File: src/rtl/excecao_vector_reader.sv
// Exception-entry sequencer: saves EPC = PC-4, reads the cause vector byte
// from memory and loads it into PC. Optional causa_reg: EXC_CAUSE_REG_EN.
//
// Ports:
//   clk, reset (async, active-low)
//   req_excecao, causa[1:0], valorPC[31:0], mem_data_in[31:0]
//   mem_addr[31:0], mem_rd, busy
//   pc_out[31:0], pc_wr, epc_out[31:0], epc_wr
//   done, causa_err
//   causa_reg[1:0] (only when EXC_CAUSE_REG_EN is defined)
module excecao_vector_reader #(
  parameter int unsigned MEM_LATENCY  = 1,
  parameter logic [7:0]  VEC_OPCODE   = 8'd253,
  parameter logic [7:0]  VEC_OVERFLOW = 8'd254,
  parameter logic [7:0]  VEC_DIVZERO  = 8'd255
) (
  input  logic        clk,
  input  logic        reset,
  input  logic        req_excecao,
  input  logic [1:0]  causa,
  input  logic [31:0] valorPC,
  input  logic [31:0] mem_data_in,
  output logic [31:0] mem_addr,
  output logic        mem_rd,
  output logic        busy,
  output logic [31:0] pc_out,
  output logic        pc_wr,
  output logic [31:0] epc_out,
  output logic        epc_wr,
  output logic        done,
`ifdef EXC_CAUSE_REG_EN
  output logic [1:0]  causa_reg,
`endif
  output logic        causa_err
);

  typedef enum logic [2:0] {
    S_IDLE,
    S_ADDR,
    S_WAIT,
    S_LOAD,
    S_DONE
  } state_t;

  localparam logic [3:0] LAT = 4'(MEM_LATENCY);

  state_t      state;
  logic [3:0]  cnt;
  logic [1:0]  cause;
  logic [31:0] epc_reg;

  // Only the low byte of the memory word carries the vector.
  logic unused_hi;
  assign unused_hi = ^mem_data_in[31:8];

  function automatic logic [7:0] vec_of(input logic [1:0] c);
    logic [7:0] v;
    v = 8'd0;
    unique case (1'b1)
      (c == 2'b01): v = VEC_OPCODE;
      (c == 2'b10): v = VEC_OVERFLOW;
      (c == 2'b11): v = VEC_DIVZERO;
      default:      v = 8'd0;
    endcase
    return v;
  endfunction

  // Outputs are registered: each branch sets what the next
  // state must present, so they line up with the state cycle.
  always_ff @(posedge clk or negedge reset) begin
    if (!reset) begin
      state     <= S_IDLE;
      cnt       <= 4'd0;
      cause     <= 2'b00;
      epc_reg   <= 32'd0;
      mem_addr  <= 32'd0;
      mem_rd    <= 1'b0;
      busy      <= 1'b0;
      pc_out    <= 32'd0;
      pc_wr     <= 1'b0;
      epc_out   <= 32'd0;
      epc_wr    <= 1'b0;
      done      <= 1'b0;
      causa_err <= 1'b0;
`ifdef EXC_CAUSE_REG_EN
      causa_reg <= 2'b00;
`endif
    end else begin
      mem_rd    <= 1'b0;
      pc_wr     <= 1'b0;
      epc_wr    <= 1'b0;
      done      <= 1'b0;
      causa_err <= 1'b0;
      unique case (state)
        S_IDLE: begin
          if (req_excecao) begin
            if (causa != 2'b00) begin
              cause    <= causa;
              epc_reg  <= valorPC - 32'd4;
              busy     <= 1'b1;
              mem_rd   <= 1'b1;
              mem_addr <= {24'd0, vec_of(causa)};
              state    <= S_ADDR;
            end else begin
              causa_err <= 1'b1;
            end
          end
        end
        S_ADDR: begin
          cnt   <= LAT;
          state <= S_WAIT;
        end
        S_WAIT: begin
          // Data is valid in the last wait cycle; grab it on its edge.
          if (cnt <= 4'd1) begin
            cnt     <= 4'd0;
            pc_out  <= {24'd0, mem_data_in[7:0]};
            pc_wr   <= 1'b1;
            epc_out <= epc_reg;
            epc_wr  <= 1'b1;
`ifdef EXC_CAUSE_REG_EN
            causa_reg <= cause;
`endif
            state   <= S_LOAD;
          end else begin
            cnt <= cnt - 4'd1;
          end
        end
        S_LOAD: begin
          busy  <= 1'b0;
          done  <= 1'b1;
          state <= S_DONE;
        end
        S_DONE: begin
          state <= S_IDLE;
        end
        default: begin
          state <= S_IDLE;
        end
      endcase
    end
  end

endmodule

File: config.mk
export PLATFORM = ihp-sg13g2
export DESIGN_NAME = excecao_vector_reader
export DESIGN_NICKNAME = d
export VERILOG_FILES = /design/src/rtl/excecao_vector_reader.sv
export SDC_FILE = /design/constraint.sdc
export NUM_CORES = 1
export LEC_CHECK = 0
export ABC_AREA = 0
export BUFFER_PORTS_ARGS = -buffer_cell sg13g2_buf_2
export CORE_UTILIZATION = 55
export CTS_BUF_LIST = sg13g2_buf_16
export CTS_CLUSTER_SIZE = 5
export DETAILED_ROUTE_END_ITERATION = 12
export PLACE_DENSITY = 0.88
export SLEW_MARGIN = 20
export SYNTH_ARGS = -nofsm -noshare
export SYNTH_HDL_FRONTEND = slang
export SYNTH_SLANG_ARGS = --single-unit
File: constraint.sdc
create_clock -name clk -period 1.8 [get_ports clk]
set_input_delay 0.09 -clock clk [delete_from_list [all_inputs] [get_ports clk]]
set_output_delay 0.09 -clock clk [all_outputs]
set_load 0.005 [all_outputs]
==> Word-level counts from Yosys, hierarchy flattened <==
Cells that the tools add are included.
{ "classes": {"n_eq_ne": 9, "muxes": 19, "order_cmp": 1, "reduce_logical": 8, "addsub": 2} }
{ "ops": {"columns": ["cell", "n"], "rows": [
  ["$sub A32 B3 Y32 const B", 1],
  ["$pmux W8 S3", 1],
  ["$pmux W3 S4", 1],
  ["$mux W1", 11],
  ["$mux W3", 3],
  ["$reduce_and A3 Y1", 3],
  ["$pmux W4 S2", 1],
  ["$eq A3 B2 Y1 const B", 2],
  ["$ne A2 B2 Y1 const B", 3],
  ["$reduce_bool A2 Y1", 3],
  ["$eq A2 B2 Y1 const B", 2],
  ["$le A4 B1 Y1 const B", 1],
  ["$mux W4", 1],
  ["$sub A4 B1 Y4 const B", 1],
  ["$eq A3 B1 Y1 const B", 1],
  ["$logic_not A3 Y1", 1],
  ["$eq A2 B1 Y1 const B", 1],
  ["$pmux W1 S2", 1],
  ["$reduce_and A2 Y1", 1]
]} }
{ "word_totals": {"reg_bits": 92, "input_bits": 69, "elab_cells": 50} }

==> Logic depth before layout (Yosys ltp) <==
Gate-level depths: netlist of run 1.
{ "depth": {"word_depth": 4, "depth_mapped": 8} }

==> Worst setup path after synthesis of run 1 <==
No wires, ideal clock.
{ "synth_path": {"kind": "flip-flop to flip-flop", "start": "register cnt[1]", "end": "register epc_out[0]", "period_less_slack_ns": 1.075, "path_buffers": 2, "path_stages_with_launch": 6, "setup_slack_ns": 0.725, "t_arrival_ns": 0.957, "t_required_ns": 1.682, "cell_sequence": "dfrbpq_1 -> nor3_1 -> nand3_1 -> buf_1 -> buf_1 -> mux2_1"} }
{ "synth_via": {"elab_chain_len": 2} }
{ "synth_rtl": {"columns": ["item", "line", "text"], "rows": [
  ["from (decl)", "48", "logic [3:0] cnt;"],
  ["from (signal assigned)", "126", "cnt <= cnt - 4'd1;"],
  ["$le A4 B1 Y1", "115", "if (cnt <= 4'd1) begin"],
  ["$reduce_and A2 Y1 (no source line)", null, null],
  ["to (signal assigned)", "119", "epc_out <= epc_reg;"],
  ["to (decl)", "28", "output logic [31:0] epc_out,"]
]} }
Every way passes these cells.
A chain may end at the register's enable or synchronous reset.

==> Final worst setup path of run 1 <==
{ "layout_path": {"start": "register cnt[1]", "end": "register pc_out[0]"} }
{ "layout_via": {"elab_chain_len": 2} }
{ "layout_rtl": {"columns": ["item", "line", "text"], "rows": [
  ["$le A4 B1 Y1", "115", null],
  ["$reduce_and A2 Y1 (no source line)", null, null],
  ["to (signal assigned)", "117", "pc_out <= {24'd0, mem_data_in[7:0]};"],
  ["to (decl)", "26", "output logic [31:0] pc_out,"]
]} }
Every way passes these cells.

==> results of run 1 <==
[path summary, 6_finish.rpt]
kind / start / to / slack [ps] / cells past startpoint
worst max-delay path: cnt[1] / pc_out[0] / 230 / 5
worst min-delay path: mem_data_in[2] / pc_out[2] / 70 / 2
worst max register to register: cnt[1] / pc_out[0] / 230 / 5
worst min register to register: cnt[3] / cnt[3] / 270 / 1
max in group asynchronous: reset / mem_rd / 1110 / 3
min in group asynchronous: reset / mem_addr[6] / 120 / 1
[where the power goes]
part	total, mW	switching (mW)	internal, mW
logic	1.76	0.878	0.881
clock network	1.99	0.613	1.38
registers	4.09	0.282	3.81
[final cells by class]
type                       instances  area [sq um]  area share (%)
sequential                        87          4260            44.7
tie                               48           348            3.66
clock inverter                     9          49.0           0.514
clock buffer                      17           771            8.09
inverter                          25           136            1.43
timing repair buffer             139          1190            12.5
multi-input combinational        251          2770            29.1
[routing by layer]
metal   up-vias  global-route usage, %  share of wire, %
Metal5        -                      0                 0
Metal4        0                  0.619               4.9
Metal3      161                   14.4                44
Metal2     1660                   25.0                51
Metal1     1780                      -                 -
[cells in the final DEF (no fill, tap or decap), drive strengths merged]
cell    netlist  routed
buf          75     156
dfrbpq       87      87
tielo         1      48
o21ai        41      41
mux2         35      35
inv          25      34
nand2        34      34
nand3        16      16
nand4        16      16
nor3         14      14
a21oi        14      14
nor2         13      13
nor4         12      12
a22oi         9       9
or4           7       7
and4          7       7
a21o          6       6
nand2b        5       5
or2           4       4
xnor2         4       4
xor2          3       3
nand3b        3       3
nor2b         2       2
and2          2       2
and3          2       2
or3           1       1
a221oi        1       1
[per-stage QoR]
stage	area, sq um	utilization (%)	hold slack, ps	cells
2_1_floorplan	8070	-	171	486
6_report	9530	71.2	66.0	576
3_3_place_gp	8710	65.0	268	550
3_5_place_dp	8710	65.0	271	550
5_1_grt	9530	71.2	47.6	576
4_1_cts	9530	71.2	46.4	576
[cells by family (layout without fill, tap and decap cells)]
kind of cell | after synthesis | after routing
AOI/OAI and AO/OA | 71 | 71
xor gates and xnor gates | 7 | 7
buffers and inverters | 100 | 190
DFF | 87 | 87
muxes | 35 | 35
other | 1 | 48
and+or+nand+nor | 138 | 138
==> flow_summary.toml, run 1 <==
[place]
gp_congestion = 0.582
pre_cts_ws_ps = 290
hpwlAfterDp_um = 12900
io_buffer_count = 98

[timing]
min_period_over_period_pct = 87.3
finalCriticalPeriod_ps = 1570
drv_fanout = 1
timing.setup.tns_ps = 0
fin_skew_ps = 8.30
finalMaxSlewViolations = 0
worst_slew_margin_rel_pct = 81.6
setup_violations = 0
finalHoldViolCount = 0
worst_slack_ps = 228
rsz0062_at_grt = "no"
max_slew.worst_pin.slew_ps = 462
fmax_ghz = 0.636

[final_layout]
layout-drive-gt1-share_pct = 20.8
n_antenna_cell = 0
nets = 638
fill_cells = 567
area_growth_pct = 23.3

[setup_path]
crit_chain = "nor3_1, nand3_1, buf_1, buf_1, mux2_1"
cp_slowest_cell = "nor3_1"
timing.critical_path.buf_inv = 2
crit_fanout = 8
cp_slowest_stage_delay_ps = 310
path_common_cell = "buf_1"
critPathCaptureType = "register"
required_ps = 1890
crit_family = "simple AND/OR/NAND/NOR gates"
crit_type = "reg2reg"
cp.arrival_ps = 1670
cp-start-kind = "register"

[floorplan]
design.die.area_sq_um = 23600
core_sq_um = 13400
start_util_pct = 57.7
chipHeight_um = 154
io_pins = 171
rows = 30
tap_cells = 0
die_w_um = 154

[global_route]
overflow = 0
grt_max_degree = 17
grt_pass1_vias = 3625
track_usage_pct = 9.67
antenna_found_initial = 0
grt_pass1_wl_um = 25600

[power]
p_total_mw = 7.84
peakVddDrop_mv = 8.99
p_leak_nw = 318
power.density_nw_per_um2 = 823

[synth]
synth_common_cells = "dfrbpq_1 (87), buf_1 (73), o21ai_1 (41), mux2_1 (35), nand2_1 (34)"
ys_ff_latch = 87
synth_xor_area_share_pct = 1.32
synth-simple-area-share_pct = 17.5
netlist_instances = 439
ys_top_cells_by_area = "dfrbpq_1 (55%), mux2_1 (8.2%), buf_1 (6.9%), o21ai_1 (4.8%), nand2_1 (3.2%)"
synth_area_per_cell_sq_um = 17.6
synth_most_common_cell = "dfrbpq_1"
ys_seq_area_share_pct = 55.2
synth_comb_area_leader = "simple AND/OR/NAND/NOR gates"
yosys.area.top_type_share_pct = 55.2
synth-main-ff-cell = "dfrbpq_1"
netlist.top_cell.by_area = "dfrbpq_1"
synth_area_sq_um = 7730
synth_compound_area_share_pct = 8.90
synth_cell_types = 29
muxShareOfSynthArea_pct = 8.22
ys_warn_count = 1

[cts]
clkSinkCount = 87
clk_pin_slew_ps = 20
cts_resized = 0
cts_tree = "built"
ctsHoldBuffers = 0
clockBufferDepth = 2
h-tree-depth = 4
cts_buffers = 17
insertion_delay_ps = 220
cts_setup_buffers = 0
cts-root-buf = "buf_16"

[worst_hold_path]
holdCritPathClass = "in2reg"

[route]
postRouteAntennaNets = 0
wl_metal3_um = 7490
wl_um = 16900
drt_iter0_markers = 265
wl_per_cell_um = 29.4
vias = 3601
post-route-drc-count = 0
drt-metal2-wl_um = 8620
wl_metal4_um = 835
drt-vias-per-instance = 6.25
dr.pass1.iters = 5

[run_status]
status = "finished with violations"
violations = "max-fanout violations"

[run]
maxCapViolCount = 0
Note: power is estimated with default switching activity, not from simulation.
==> run 2, diff against run 1 <==
--- a/config.mk
+++ b/config.mk
@@ -14,3 +14,4 @@
 export PLACE_DENSITY = 0.88
-export SLEW_MARGIN = 20
+export REMOVE_ABC_BUFFERS = 1
+export SLEW_MARGIN = 10
 export SYNTH_ARGS = -nofsm -noshare
--- a/constraint.sdc
+++ b/constraint.sdc
@@ -3,2 +3,2 @@
 set_output_delay 0.09 -clock clk [all_outputs]
-set_load 0.005 [all_outputs]
+set_load 0.05 [all_outputs]
==> run 2 against run 1 <==
Compared with the run above: the flow still finishes with violations (max-fanout violations); largest power group unchanged; register-to-register slack better by 90 ps; clock power hardly changed; total power is 10% higher; largest cell class unchanged; clock-buffer cell count stayed put.
==> flow_summary.toml, run 2 (synthesized netlist as in run 1, its figures left out) <==
[run_status]
status = "finished with violations"
violations = "max-fanout violations"

[floorplan]
chipHeight_um = 154
die_w_um = 154
start_util_pct = 57.7
core_sq_um = 13400
tap_cells = 0
io_pins = 171
design.die.area_sq_um = 23600
rows = 30

[timing]
finalCriticalPeriod_ps = 1490
min_period_over_period_pct = 82.6
fmax_ghz = 0.673
fin_skew_ps = 8.06
finalHoldViolCount = 0
rsz0062_at_grt = "no"
max_slew.worst_pin.slew_ps = 440
drv_fanout = 1
worst_slew_margin_rel_pct = 82.5
setup_violations = 0
finalMaxSlewViolations = 0

[setup_path]
timing.critical_path.buf_inv = 2
cp-start-kind = "register"
crit_chain = "nor3_1, nand3_1, buf_1, buf_1, mux2_1"
crit_type = "reg2reg"
required_ps = 1890
cp_slowest_cell = "nor3_1"
cp.arrival_ps = 1580
crit_family = "simple AND/OR/NAND/NOR gates"
path_common_cell = "buf_1"
critPathCaptureType = "register"
cp_slowest_stage_delay_ps = 310
crit_fanout = 8

[route]
drt_iter0_markers = 224
post-route-drc-count = 0
wl_metal4_um = 623
vias = 3469
drt-metal2-wl_um = 7600
wl_um = 15500
drt-vias-per-instance = 6.04
postRouteAntennaNets = 0
wl_per_cell_um = 27.1
dr.pass1.iters = 4
wl_metal3_um = 7310

[final_layout]
nets = 636
fin_util_pct = 71.1
area_growth_pct = 23.2
mostFrequentLayoutCells = "buf_2 (100), dfrbpq_1 (87), tielo (48)"
final_common_cell = "buf_2"
layout-drive-gt1-share_pct = 20.9
n_antenna_cell = 0

[place]
gp_congestion = 0.595
hpwlAfterDp_um = 12300
io_buffer_count = 98

[worst_hold_path]
holdCritPathClass = "in2reg"

[power]
internal-power_mw = 6.08
power.share.switching_pct = 29.7
pwr-share-clk_pct = 22.9
p_total_mw = 8.66
peakVddDrop_mv = 17.1
p_leak_nw = 323
seqPwrFrac_pct = 47.1
p_sw_mw = 2.57
power.density_nw_per_um2 = 910
pwr-share-comb_pct = 30.0

[global_route]
grt_pass1_wl_um = 23800
grt_pass1_vias = 3497
track_usage_pct = 8.86
antenna_found_initial = 0
overflow = 0
grt_max_degree = 17

[cts]
cts_buffers = 17
h-tree-depth = 4
ctsHoldBuffers = 0
clockBufferDepth = 2
cts-root-buf = "buf_16"
cts_setup_buffers = 0
cts_tree = "built"
insertion_delay_ps = 210
cts_resized = 0
clkSinkCount = 87
clk_pin_slew_ps = 20

[run]
maxCapViolCount = 0
## run 2: cell count changes in the layout (fill, tap and decap cells not counted), sizes merged
cell | previous run | this run
buf | 156 | 154
## run 2: worst paths after layout
check                                from     endpoint  slack, ps  cells after the start
hold / removal             mem_data_in[1]    pc_out[1]         70                      2
max in group asynchronous           reset       cnt[2]       1140                      3
hold reg to reg                    cnt[3]       cnt[3]        270                      1
setup reg to reg                   cnt[1]  epc_out[24]        310                      5
setup / recovery                   cnt[1]  epc_out[24]        310                      5
min in group asynchronous           reset    pc_out[1]        120                      1
## run 2: area by class of cell
cell class	count	area (sq um)
Clock buffer	17	771
Inverter	25	136
Timing Repair Buffer	137	1180
Clock inverter	9	49.0
Fill cell	545	3880
Multi-Input combinational cell	251	2770
Tie cell	48	348
Sequential cell	87	4260
## run 2: power groups by stage
| stage | registers (mW) | logic (mW) | clock network, mW |
|---|---|---|---|
| 6_report | 4.08 | 2.60 | 1.98 |
| 4_1_cts | 4.09 | 2.61 | 2.00 |
| 5_1_grt | 4.14 | 2.79 | 2.08 |
| 2_1_floorplan | 4.84 | 1.12 | 0 |
| 3_3_place_gp | 4.07 | 2.53 | 0 |
| 3_5_place_dp | 4.10 | 2.59 | 0 |
## run 2: layer usage
metal   track usage (%)  vias up  share of wire, %
Metal4                0        0               4.0
Metal5                0        -                 0
Metal2             21.9     1593                49
Metal1                -     1769                 -
Metal3             14.4      107                47
## run 2: per-stage QoR
stage	std cells	setup TNS [ps]	area (sq um)	setup WS, ps	hold WS [ps]
CTS	574	0	9510	306	50.4
finish	574	0	9510	314	73.6
floorplan	411	-38780	7520	-782	171
global route	574	0	9510	194	59.6
global placement	548	0	8690	408	265
detailed placement	548	0	8690	332	267
